===== src/rtl/adc_decimator.sv =====
// Boxcar decimator for a signed ADC sample stream: averages 2^D samples and
// queues results in a small FIFO with valid/ready output and drop counting.
module adc_decimator #(
  parameter int DATA_W     = 16,
  parameter int MAX_LOG2   = 8,
  parameter int FIFO_DEPTH = 4,
  parameter int OVF_W      = 16
) (
  input  logic                sys_clk,
  input  logic                reset,
  input  logic                enable,
  input  logic [3:0]          decim_log2,
  input  logic [DATA_W-1:0]   in_data,
  input  logic                in_valid,
  output logic [DATA_W-1:0]   out_data,
  output logic                out_valid,
  input  logic                out_ready,
  output logic [2:0]          fifo_level,
  output logic [OVF_W-1:0]    overflow_cnt,
  input  logic                clear_overflow
);

  localparam int ACC_W = DATA_W + MAX_LOG2;
  localparam int D_W   = $clog2(MAX_LOG2 + 1);
  localparam int PTR_W = $clog2(FIFO_DEPTH);
  localparam int LVL_W = $clog2(FIFO_DEPTH + 1);

  localparam logic ST_IDLE  = 1'b0;
  localparam logic ST_ACCUM = 1'b1;

  logic                     state_q, state_d;
  logic signed [ACC_W-1:0]  acc_q, acc_d;
  logic [MAX_LOG2-1:0]      cnt_q, cnt_d;
  logic [D_W-1:0]           dlat_q, dlat_d;
  logic [PTR_W-1:0]         wr_ptr_q, wr_ptr_d;
  logic [PTR_W-1:0]         rd_ptr_q, rd_ptr_d;
  logic [LVL_W-1:0]         level_q, level_d;
  logic [DATA_W-1:0]        out_data_q, out_data_d;
  logic [OVF_W-1:0]         ovf_q, ovf_d;
  logic [DATA_W-1:0]        mem_q [FIFO_DEPTH];

  logic                     accept;
  logic [MAX_LOG2-1:0]      cnt_eff;
  logic [D_W-1:0]           d_clamped;
  logic [D_W-1:0]           d_use;
  logic [MAX_LOG2:0]        last_idx;
  logic                     block_done;
  logic signed [ACC_W-1:0]  sum;
  logic [DATA_W-1:0]        push_data;
  logic                     push_req;
  logic                     pop;
  logic                     full;
  logic                     push_ok;
  logic                     overflow;

  assign accept = enable && in_valid;

  // A count carried over from a previous ACCUM interval is never reused.
  assign cnt_eff = (state_q == ST_ACCUM) ? cnt_q : '0;

  always_comb begin
    d_clamped = (decim_log2 > 4'(MAX_LOG2)) ? D_W'(MAX_LOG2) : D_W'(decim_log2);
    d_use     = (cnt_eff == '0) ? d_clamped : dlat_q;
    last_idx  = ((MAX_LOG2+1)'(1) << d_use) - (MAX_LOG2+1)'(1);
    block_done = ({1'b0, cnt_eff} == last_idx);
    sum = ((cnt_eff == '0) ? ACC_W'(0) : acc_q)
          + $signed({{MAX_LOG2{in_data[DATA_W-1]}}, in_data});
    push_data = DATA_W'(sum >>> d_use);
    push_req  = accept && block_done;
  end

  always_comb begin
    state_d = enable ? ST_ACCUM : ST_IDLE;
    acc_d   = acc_q;
    cnt_d   = cnt_q;
    dlat_d  = dlat_q;
    if (!enable) begin
      acc_d = '0;
      cnt_d = '0;
    end else if (in_valid) begin
      if (cnt_eff == '0) dlat_d = d_clamped;
      if (block_done) begin
        cnt_d = '0;
      end else begin
        acc_d = sum;
        cnt_d = cnt_eff + MAX_LOG2'(1);
      end
    end
  end

  // FIFO: a pop frees the slot a same-cycle push needs, even when full.
  always_comb begin
    pop      = (level_q != '0) && out_ready;
    full     = (level_q == LVL_W'(FIFO_DEPTH));
    push_ok  = push_req && (!full || pop);
    overflow = push_req && full && !pop;

    wr_ptr_d = push_ok ? wr_ptr_q + PTR_W'(1) : wr_ptr_q;
    rd_ptr_d = pop     ? rd_ptr_q + PTR_W'(1) : rd_ptr_q;
    level_d  = level_q + LVL_W'(push_ok) - LVL_W'(pop);

    out_data_d = out_data_q;
    if (level_d != '0) begin
      if (push_ok && (wr_ptr_q == rd_ptr_d))
        out_data_d = push_data;
      else
        out_data_d = mem_q[rd_ptr_d];
    end

    ovf_d = ovf_q;
    if (clear_overflow)
      ovf_d = '0;
    else if (overflow && (ovf_q != '1))
      ovf_d = ovf_q + OVF_W'(1);
  end

  always_ff @(posedge sys_clk or posedge reset) begin
    if (reset) begin
      state_q    <= ST_IDLE;
      acc_q      <= '0;
      cnt_q      <= '0;
      dlat_q     <= '0;
      wr_ptr_q   <= '0;
      rd_ptr_q   <= '0;
      level_q    <= '0;
      out_data_q <= '0;
      ovf_q      <= '0;
    end else begin
      state_q    <= state_d;
      acc_q      <= acc_d;
      cnt_q      <= cnt_d;
      dlat_q     <= dlat_d;
      wr_ptr_q   <= wr_ptr_d;
      rd_ptr_q   <= rd_ptr_d;
      level_q    <= level_d;
      out_data_q <= out_data_d;
      ovf_q      <= ovf_d;
    end
  end

  always_ff @(posedge sys_clk) begin
    if (push_ok) mem_q[wr_ptr_q] <= push_data;
  end

  assign out_data     = out_data_q;
  assign out_valid    = (level_q != '0);
  assign fifo_level   = 3'(level_q);
  assign overflow_cnt = ovf_q;

endmodule


===== config.mk =====
export PLATFORM = ihp-sg13g2
export DESIGN_NAME = adc_decimator
export DESIGN_NICKNAME = d
export VERILOG_FILES = /design/src/rtl/adc_decimator.sv
export SDC_FILE = /design/constraint.sdc
export NUM_CORES = 1
export LEC_CHECK = 0
export ABC_AREA = 1
export BUFFER_PORTS_ARGS = -buffer_cell sg13g2_buf_4
export CAP_MARGIN = 20
export CORE_ASPECT_RATIO = 0.9
export CORE_MARGIN = 22
export CORE_UTILIZATION = 41
export DETAILED_ROUTE_END_ITERATION = 16
export PLACE_DENSITY = 0.63
export SYNTH_ARGS = -nofsm -noshare
export SYNTH_HDL_FRONTEND = slang
export SYNTH_SLANG_ARGS = --single-unit

===== constraint.sdc =====
create_clock -name sys_clk -period 2.7 [get_ports sys_clk]
set_input_delay 0.135 -clock sys_clk [delete_from_list [all_inputs] [get_ports sys_clk]]
set_output_delay 0.135 -clock sys_clk [all_outputs]
set_load 0.02 [all_outputs]

==> summary.md, run 1 <==
| Metric | Value |
|---|---|
| Maximum vdd drop | `between 9000 and 10000 uV` |
| GRT Overall Usage | `0.0796` |
| Largest net degree at the start of global routing | `17` |
| Critical path's top delay family | `buffers and inverters` |
| WP buf/inv | `21` |
| Most used DFF post-synth | `dfrbpq_1` |
| Final Skew | `14.3 ps` |
| CP Data Arrival Time | `~3400 ps` |
| Mapped Cells | `1146` |
| CP dominant cell by count | `buf_1` |
| Post-Syn Area | `~16000 sq um` |
| Unrepaired setup endpoints after global routing | `true` |
| Final Max Slew Viols | `0` |
| Std-Cell Core Area | `38600 sq um` |
| Clk sink count | `140` |
| Via count | `8942` |
| Max Cap Viol | `0` |
| Share of cells above drive strength 1 | `0.197` |
| ANT cells | `0` |
| Largest area contributor in the netlist | `dfrbpq_1` |
| HPWL Detailed | `25.6 mm` |
| CP max FO | `6` |
| Final ANT Viol Nets | `0` |
| Final hold vios | `0` |
| Area Overhead vs Synth | `33.5%` |
| Sequential share of the synthesized area | `0.428` |
| Pwr/cell area | `397 nW/um^2` |
| Mean post-synth cell area | `between 10 and 15 sq um` |
| CTS buffer count | `49` |
| Worst-Skew Late Latency | `roughly 380 ps` |
| TritonRoute pass-1 iters | `4` |
| Yosys warnings | `1` |
| Failing checks | `fanout limit, setup timing` |
| Hold_ws | `between 15 and 20 ps` |
| CP Capture Type | `flop` |
| Gr ovfl total | `0` |
| Top post-synthesis cells by area | `dfrbpq_1 43%, nand2_1 8.5%, o21ai_1 7.6%, a21oi_1 7.1%, nor2_1 4.9%` |
| H-tree Lvls | `5` |
| CTS max path bufs | `3` |
| DR WL/cell | `21.5 microns` |
| Global-route wire length before repair | `56.3 mm` |
| Routed wire length | `35.3 mm` |
| Fmax | `between 300 and 400 MHz` |
| Die W | `roughly 250 microns` |
| Final setup violation count | `85` |
| Area post-placement | `18400 sq um` |
| TritonCTS clock tree | `built` |
| Max-fanout violation count | `1` |
| Post-synth top area share | `0.428` |
| # IOs | `62` |
| Leakage power | `~1200 nW` |
| Flops & latches, synth | `140` |
| Yosys cell types | `37` |
| Antenna violations before repair | `0` |
| Gpl congestion | `roughly 0.52` |
| Hold Path Class | `in -> reg` |
| Worst Path Required | `~3000 ps` |
| Initial drt markers | `447` |
| Die area | `58500 sq um` |
| Setup Slack @ Placement | `-357 ps` |
| IO buf count | `61` |
| Vias in the first global route | `about 9000` |
| Fin nets | `1657` |
| Clk pin slew, worst setup/hold paths | `about 30 ps` |
| Final worst path period need | `3120 ps` |
| Status | `finished, violations left` |
| Crit-path max cell delay | `190 ps` |
| Tap Cells | `0` |
| Final WS setup | `-416 ps` |
| Relative slew slack | `0.846` |
| # rows | `49` |
| Design area | `21400 sq um` |
| Worst-Margin Slew | `386 ps` |
| Die Y | `232 microns` |
| Crit start category | `flop` |
| Final Cycle Share | `1.15` |
| Residual DRC | `0` |
| Crit-path slowest cell | `dfrbpq_2` |
| Via-to-Cell Ratio | `5.45` |
| CTS root buf | `buf_8` |
| WS Path Type | `reg -> reg` |
| Starting Density | `0.415` |
==> worst reg2reg max path, delay by kind of cell, from the launching register on <==
family	cells	stage delay, ps
buffers and inverters	21	1510
xor gates and xnor gates	1	100
DFF	1	190
and+or+nand+nor	8	580
AOI/OAI and AO/OA	7	630
==> state kept, by name, summed over array words and instances (netlist names) <==
register / cells
out_data: 16
wr_ptr_q: 2
acc_q: 24
dlat_q: 4
cnt_q: 8
fifo_level: 3
state_q: 1
overflow_cnt: 16
mem_q: 64
rd_ptr_q: 2
==> per-layer routing <==
| metal | global-route usage | vias to the layer above | wire [microns] |
|---|---|---|---|
| Metal1 | - | 4765 | - |
| Metal2 | 0.191 | 4014 | 18500 |
| Metal5 | 0 | - | 6 |
| Metal3 | 0.132 | 159 | 16000 |
| Metal4 | 0.00238 | 4 | 844 |
==> final timing paths <==
kind                       startpoint               to  slack [ps]  cells past startpoint
hold / removal               in_valid         cnt_q[0]          20                      4
hold reg to reg             acc_q[18]        acc_q[18]         290                      2
setup reg to reg              state_q      out_data[0]        -420                     37
min in group asynchronous       reset         cnt_q[3]         130                      2
max in group asynchronous       reset  overflow_cnt[0]        1820                      5
setup / recovery              state_q      out_data[0]        -420                     37
==> power by group <==
group          total (mW)  switching (mW)  internal, mW
Sequential           3.62           0.168          3.46
Combinational        2.33            1.32          1.01
Clock                2.55           0.782          1.77
Total                8.51            2.27          6.24
==> Yosys cell counts, types with 2 or more instances <==
master    number
dfrbpq_1     140
and2_1         7
a221oi_1       2
nand2_2       48
nor2_1       109
nand3b_1       4
nand4_1        5
xor2_1        12
nor3_1        25
inv_1        121
nand2_1      187
xnor2_1       25
a21o_1         8
buf_16         3
o21ai_1      135
buf_8         22
inv_4          4
nand2b_2       2
inv_2          5
buf_1         27
nand2b_1      10
a21oi_1      126
nand3_1       54
nor2_2         8
mux2_1        19
a22oi_1        8
nor2b_1       12
buf_4          2
and3_1         3
a21oi_2        6
==> placed cells by master, fill, tap and decap left out, types with 11 or more instances in the layout <==
master,instances
buf_4,65
nand2_2,87
buf_16,16
mux2_1,19
dfrbpq_1,139
inv_1,128
buf_2,25
nand3_1,54
nor2_1,106
tiehi,64
buf_1,322
nand2_1,148
nor3_1,24
o21ai_1,135
buf_8,46
xnor2_1,25
a21oi_2,46
xor2_1,12
a21oi_1,86
nor2_2,11
==> area by class of cell <==
class	count	area, sq um
fill	2217	17200
multi-input combinational	818	7900
sequential	140	6860
timing repair buffer	427	3850
clock buffer	49	1500
inverter	131	766
tie	64	464
clock inverter	12	65.3
==> kinds of logic after synthesis <==
group	count (synthesis)	synth area share
and+or+nand+nor	477	0.246
AOI/OAI and AO/OA	285	0.167
buffers and inverters	187	0.104
DFF	140	0.428
xor gates and xnor gates	37	0.0335
muxes	19	0.0215
other	1	0.000453
==> metrics by stage <==
stage	std cells	TNS, ps	util	total power, mW
2_1_floorplan	1209	0	-	5.05
3_3_place_gp	1448	-9570	0.476	5.76
3_5_place_dp	1448	-19380	0.476	5.80
4_1_cts	1628	-10460	0.548	8.48
5_1_grt	1641	-45360	0.555	8.92
6_report	1641	-25750	0.555	8.51
==> repair_timing <==
| action | in CTS | in global routing |
|---|---|---|
| gates cloned | 0 | 0 |
| hold buffers | 2 | 0 |
| gates resized for setup | 72 | 40 |
| setup endpoints to repair | 83 | 95 |
| pin swaps | 38 | 31 |
| setup buffers | 121 | 35 |
| endpoints found under the hold margin | 9 | 0 |
No activity file was read; power rests on OpenSTA's default activity.
==> run 2, diff against run 1 <==
CORE_UTILIZATION = 30   (was 41)
CTS_CLUSTER_DIAMETER = 50   (was default)
PLACE_DENSITY = 0.49   (was 0.63)
SETUP_SLACK_MARGIN = 0.02   (was default)
==> run 2 against run 1 <==
  * The flow still finishes with violations (fanout limit, setup timing)
  * Routed wire length increased by 2.8%
  * Flip-flop and latch count unchanged
  * Clock skew decreased by 5.0 ps
  * Sequential power about the same
  * Worst hold slack improved by 44 ps
  * Worst setup slack improved by 88 ps
  * Combinational power about the same
  * Clock power about the same
  * Register-to-register slack improved by 90 ps
  * Sequential share of layout area increased by 0.42 points
  * Non-clock buffer count decreased by 32
  * Largest cell class unchanged
  * Highest routed layer unchanged
==> summary.md, run 2 (synthesized netlist as in run 1, its figures left out) <==
| Metric | Value |
|---|---|
| Global-route wire length before repair | `57.8 mm (+2.8%)` |
| Launching point of the worst reg2reg path | `state_q` |
| Clock power frac | `0.303 (+0.003)` |
| Starting Density | `0.306 (-0.110)` |
| Final Max Slew Viols | `0 (unchanged)` |
| CP Capture Type | `flop` |
| Worst-Skew Late Latency | `380 ps (about the same)` |
| Max reg flops | `64 (unchanged)` |
| WS Path Type | `reg -> reg` |
| Vias in the first global route | `9139 (+1.8%)` |
| Area Overhead vs Synth | `31.8%` |
| Leakage power | `2060 nW (+71%)` |
| Routed wire length | `36.3 mm (+2.8%)` |
| CTS max path bufs | `3 (unchanged)` |
| Logic gate share of total power | `0.272 (-0.002)` |
| Worst Path Required | `2930 ps (-20 ps)` |
| TritonCTS clock tree | `built` |
| Crit start category | `flop` |
| Switch Pwr | `2.30 mW (+1.1%)` |
| Antenna violations before repair | `0 (unchanged)` |
| # rows | `57 (+16%)` |
| Relative slew slack | `0.791 (-0.0548)` |
| Gr ovfl total | `0 (unchanged)` |
| Final ANT Viol Nets | `0 (unchanged)` |
| Via-to-Cell Ratio | `5.37 (-1.5%)` |
| Internal | `6.22 mW (-0.24%)` |
| Hold wc startpoint | `in_data[0]` |
| Pwr/cell area | `403 nW/um^2 (+1.4%)` |
| Commonest non-fill, non-tap cell in the layout | `buf_1` |
| Final worst path period need | `3030 ps (-88.1 ps)` |
| Die area | `75700 sq um (+30%)` |
| Final WS setup | `-328 ps (+88.1 ps)` |
| H-tree Lvls | `5 (unchanged)` |
| Seq pwr share | `0.425 (about the same)` |
| Largest net degree at the start of global routing | `17 (unchanged)` |
| Final setup violation count | `88 (+3.5%)` |
| Unrepaired setup endpoints after global routing | `true` |
| IO buf count | `61 (unchanged)` |
| HPWL Detailed | `27.6 mm (+7.6%)` |
| CP Data Arrival Time | `3260 ps (-110 ps)` |
| Status | `finished, violations left` |
| Sw Share | `0.270 (+0.00258)` |
| Via count | `8637 (-3.4%)` |
| Crit-path max cell delay | `260 ps (+70 ps)` |
| GRT Overall Usage | `0.0650 (-0.0146)` |
| Hold_ws | `64.0 ps (+44.4 ps)` |
| Fin nets | `1625 (-1.9%)` |
| Fillers | `3399 (+53%)` |
| Share of cells above drive strength 1 | `0.195 (-0.00230)` |
| Top reg by flops | `mem_q` |
| DR WL/cell | `22.6 microns (+4.8%)` |
| Initial drt markers | `241 (-46%)` |
| Clk sink count | `140 (unchanged)` |
| ANT cells | `0 (unchanged)` |
| Max Cap Viol | `0 (unchanged)` |
| Tap Cells | `0 (unchanged)` |
| Hold Path Class | `in -> reg` |
| CP max FO | `8 (+2)` |
| TritonRoute pass-1 iters | `4 (unchanged)` |
| Std-Cell Core Area | `52400 sq um (+36%)` |
| Clk pin slew, worst setup/hold paths | `30 ps (about the same)` |
| Maximum vdd drop | `11500 uV (+25%)` |
| Fmax | `330 MHz (+2.9%)` |
| # IOs | `62 (unchanged)` |
| Final hold vios | `0 (unchanged)` |
| Gpl congestion | `0.496 (-3.7%)` |
| Setup_tns | `-19330 ps (+6410 ps)` |
| Crit-path slowest cell | `dfrbpq_2` |
| Largest regs | `mem_q x64, acc_q x24` |
| Residual DRC | `0 (unchanged)` |
| Setup Slack @ Placement | `-408 ps (-51.4 ps)` |
| CTS root buf | `buf_8` |
| Failing checks | `fanout limit, setup timing` |
| CP dominant cell by count | `nand2_2` |
| Die Y | `263 microns (+14%)` |
| Die W | `288 microns (+14%)` |
| Max-fanout violation count | `1 (unchanged)` |
| CTS buffer count | `49 (unchanged)` |
| Final Skew | `9.26 ps (-5.01 ps)` |
| Commonest non-fill, non-tap cells in the layout | `284 x buf_1, 156 x nand2_1, 139 x dfrbpq_1` |
| Worst-Margin Slew | `524 ps (+137 ps)` |
| Final Cycle Share | `1.12 (-0.0326)` |
| Crit path launch | `state_q` |
-- run 2: cell count changes in the layout (fill, tap and decap cells not counted), sizes merged --
cell	change
buf	-33
dlygate4sd3	+1
-- run 2: layout make-up --
| type | count | area (sq um) | area share |
|---|---|---|---|
| Clock buffer | 49 | 1500 | 0.0712 |
| Clock inverter | 12 | 65.3 | 0.00309 |
| Inverter | 131 | 771 | 0.0365 |
| Multi-Input combinational cell | 818 | 7830 | 0.371 |
| Sequential cell | 140 | 6860 | 0.325 |
| Tie cell | 64 | 464 | 0.0220 |
| Timing Repair Buffer | 395 | 3640 | 0.172 |
-- run 2: path summary, 6_finish.rpt --
path,endpoint,slack [ps],cells past startpoint
worst max-delay path,out_data[6],-330,38
worst min register to register,mem_q[2][7],290,2
max in group asynchronous,out_data[2],1920,4
worst min-delay path,acc_q[0],60,5
min in group asynchronous,acc_q[17],210,2
worst max register to register,out_data[6],-330,38
-- run 2: worst max-delay path: cells and delay by family (launching register included) --
family / cells / cell delay, ps
AND/OR/NAND/NOR: 31 / 1850
buffers and inverters: 3 / 310
AO/OA/AOI/OAI: 3 / 310
flip-flops: 1 / 260
XOR/XNOR: 1 / 180
-- run 2: power by group through the flow --
stage	sequential [mW]	clock, mW	combinational [mW]
2_1_floorplan	3.65	0	1.40
3_3_place_gp	3.65	0	2.14
3_5_place_dp	3.64	0	2.15
4_1_cts	3.62	2.61	2.25
5_1_grt	3.66	2.72	2.59
6_report	3.62	2.58	2.32
-- run 2: repair_timing --
action | CTS | global route
endpoints found under the setup margin | 89 | 111
hold endpoints to repair | 11 | 0
pin swaps | 31 | 53
hold buffers | 3 | 0
setup buffers | 66 | 32
gates resized for setup | 52 | 47
-- run 2: per-layer routing --
layer,part of all wire,GRT usage,wire (microns)
Metal5,0.000083,0,3
Metal4,0.011,0.000342,390
Metal3,0.47,0.114,17300
Metal2,0.51,0.149,18700
-- run 2: per-stage QoR --
stage	cell area (sq um)	power, mW	cells	utilization
after floorplan	16500	5.05	1209	-
after global placement	18400	5.79	1462	0.351
after detailed placement	18400	5.79	1462	0.351
after CTS	20700	8.48	1591	0.396
after global routing	21100	8.98	1609	0.403
final	21100	8.52	1609	0.403
==> run 3, diff against run 2 <==
REMOVE_ABC_BUFFERS = 1   (was default)
==> run 3 against run 2 <==
  * The run still ends with fanout limit, setup timing unresolved
  * Count of clock-buffer cells in the layout is the same
  * Design area increased by 1.8%
  * Critical path type unchanged
  * Routed wire length shrank 2.0%
  * Worst setup slack better by 62 ps
  * Die area unchanged
  * Register-to-register slack gained 60 ps
  * Global-route usage down 0.13 points
  * Power up 0.88%
  * Clock skew barely moved
  * Sequential power hardly changed
  * Via count increased by 1.3%
  * Critical endpoint is now mem_q[3][13]
  * Utilization rose by 0.72 points
==> summary.md, run 3 (synthesized netlist as in run 1, its figures left out) <==
| Metric | Value |
|---|---|
| Largest regs | `mem_q x64, acc_q x24` |
| Final WS setup | `-266 ps (+61.8 ps)` |
| CP Capture Type | `flop` |
| Final Skew | `9.66 ps (+0.399 ps)` |
| Std-Cell Core Area | `52400 sq um (unchanged)` |
| Fmax | `337 MHz (+2.1%)` |
| Global-route wire length before repair | `57.5 mm (-0.67%)` |
| Area Overhead vs Synth | `34.2%` |
| Die W | `288 microns (unchanged)` |
| Crit-path max cell delay | `250 ps (about the same)` |
| TritonCTS clock tree | `built` |
| # rows | `57 (unchanged)` |
| CP dominant cell by count | `nand2_2` |
| Final Max Slew Viols | `0 (unchanged)` |
| Hold_ws | `79.4 ps (+15.3 ps)` |
| Maximum vdd drop | `8770 uV (-24%)` |
| Clk sink count | `140 (unchanged)` |
| Die area | `75700 sq um (unchanged)` |
| Final setup violation count | `115 (+31%)` |
| Residual DRC | `0 (unchanged)` |
| H-tree Lvls | `5 (unchanged)` |
| Final hold vios | `0 (unchanged)` |
| # IOs | `62 (unchanged)` |
| Pwr Total | `8.59 mW (+0.88%)` |
| IO buf count | `61 (unchanged)` |
| Final Cycle Share | `1.10 (-0.0229)` |
| Unrepaired setup endpoints after global routing | `true` |
| Setup_tns | `-18850 ps (+480 ps)` |
| Initial drt markers | `279 (+16%)` |
| Status | `finished, violations left` |
| Routed wire length | `35.6 mm (-2.0%)` |
| TritonRoute pass-1 iters | `4 (unchanged)` |
| Max Cap Viol | `0 (unchanged)` |
| Vias in the first global route | `9085 (-0.59%)` |
| Top reg by flops | `mem_q` |
| Via count | `8753 (+1.3%)` |
| Gr ovfl total | `0 (unchanged)` |
| Reg area | `6860 sq um (unchanged)` |
| Final ANT Viol Nets | `0 (unchanged)` |
| Worst-Margin Slew | `371 ps (-152 ps)` |
| Die Y | `263 microns (unchanged)` |
| CP Data Arrival Time | `3210 ps (-50 ps)` |
| Multi-input logic area | `7940 sq um (+1.4%)` |
| Worst Path Required | `2940 ps (about the same)` |
| CP max FO | `8 (unchanged)` |
| Relative slew slack | `0.852 (+0.0607)` |
| Fin nets | `1649 (+1.5%)` |
| Worst-Skew Late Latency | `370 ps (about the same)` |
| CTS buffer count | `49 (unchanged)` |
| Largest net degree at the start of global routing | `17 (unchanged)` |
| ANT cells | `0 (unchanged)` |
| Fillers | `3352 (-1.4%)` |
| Via-to-Cell Ratio | `5.36 (-0.15%)` |
| Gpl congestion | `0.499 (+0.54%)` |
| HPWL Detailed | `26.1 mm (-5.2%)` |
| Starting Density | `0.306 (unchanged)` |
| Worst hold path cell count | `5 (unchanged)` |
| Commonest non-fill, non-tap cells in the layout | `298 x buf_1, 141 x nand2_1, 139 x dfrbpq_1` |
| WS Path Type | `reg -> reg` |
| Pwr/cell area | `400 nW/um^2 (-0.88%)` |
| Crit-path slowest cell | `dfrbpq_2` |
| Tap Cells | `0 (unchanged)` |
| CTS max path bufs | `3 (unchanged)` |
| CTS root buf | `buf_8` |
| Max-fanout violation count | `1 (unchanged)` |
| Final worst path period need | `2970 ps (-61.8 ps)` |
| Share of cells above drive strength 1 | `0.214 (+0.0192)` |
| Max reg flops | `64 (unchanged)` |
| Path depth of the worst reg2reg path | `39 (+2.6%)` |
| GRT Overall Usage | `0.0637 (-0.00133)` |
| Leakage power | `2050 nW (-0.60%)` |
| DR WL/cell | `21.8 microns (-3.5%)` |
| Clk pin slew, worst setup/hold paths | `30 ps (about the same)` |
| Failing checks | `fanout limit, setup timing` |
| Crit start category | `flop` |
| Antenna violations before repair | `0 (unchanged)` |
| Commonest non-fill, non-tap cell in the layout | `buf_1` |
| Post-layout util | `0.410 (+0.00716)` |
| Hold Path Class | `in -> reg` |
[run 3: changes by cell type in the layout (fill, tap and decap cells not counted), moves of 3 or more]
cell / previous run / this run
a21oi_1: 92 / 86
a21oi_2: 40 / 46
buf_2: 30 / 35
nand2_2: 79 / 94
buf_1: 284 / 298
buf_8: 43 / 48
nand2_1: 156 / 141
nor2_1: 104 / 101
nor2_2: 13 / 16
[run 3: worst max-delay path: cells and delay by family (launching register included)]
kind,cells,cell delay [ps]
AO/OA/AOI/OAI,3,320
buffers and inverters,3,310
flip-flops,1,250
AND/OR/NAND/NOR,33,1950
[run 3: what timing repair did]
item / in CTS / in global routing
pin swaps: 39 / 56
gates cloned: 0 / 0
hold buffers: 3 / 0
setup buffers: 123 / 32
endpoints found under the setup margin: 88 / 127
gates resized for setup: 89 / 60
endpoints found under the hold margin: 9 / 0
[run 3: layer usage]
layer | wire length, microns | vias up | share of wire | global-route usage
Metal1 | - | 4756 | - | -
Metal2 | 18900 | 3879 | 0.53 | 0.152
Metal3 | 16000 | 118 | 0.45 | 0.106
Metal4 | 691 | 0 | 0.019 | 0.00143
Metal5 | 0 | - | 0 | 0
[run 3: metrics by stage]
step	instances	setup WS, ps	instance area [sq um]
after global placement	1437	-337	18200
after CTS	1620	-162	21200
after global routing	1633	-570	21500
after floorplan	1153	-1170	15600
after detailed placement	1437	-397	18200
final	1633	-266	21500
[run 3: final cells by class]
class	instances	area share
repair buffers	419	0.181
tie cells	64	0.0216
clock inverters	12	0.00304
inverters	131	0.0358
flip-flops and latches	140	0.319
clock buffers	49	0.0699
multi-input cells	818	0.369
[run 3: worst paths after layout]
| check | slack [ps] | to | from |
|---|---|---|---|
| min reg2reg | 290 | mem_q[2][8] | mem_q[2][8] |
| min in group asynchronous | 170 | cnt_q[3] | reset |
| min | 80 | acc_q[0] | in_data[0] |
| max in group asynchronous | 1830 | out_data[15] | reset |
| max reg2reg | -270 | mem_q[3][13] | state_q |
| max | -270 | mem_q[3][13] | state_q |
[run 3: where the power goes]
part | total [mW] | internal (mW) | switching, mW
sequential | 3.62 | 3.46 | 0.168
clock | 2.54 | 1.77 | 0.775
combinational | 2.43 | 1.07 | 1.36
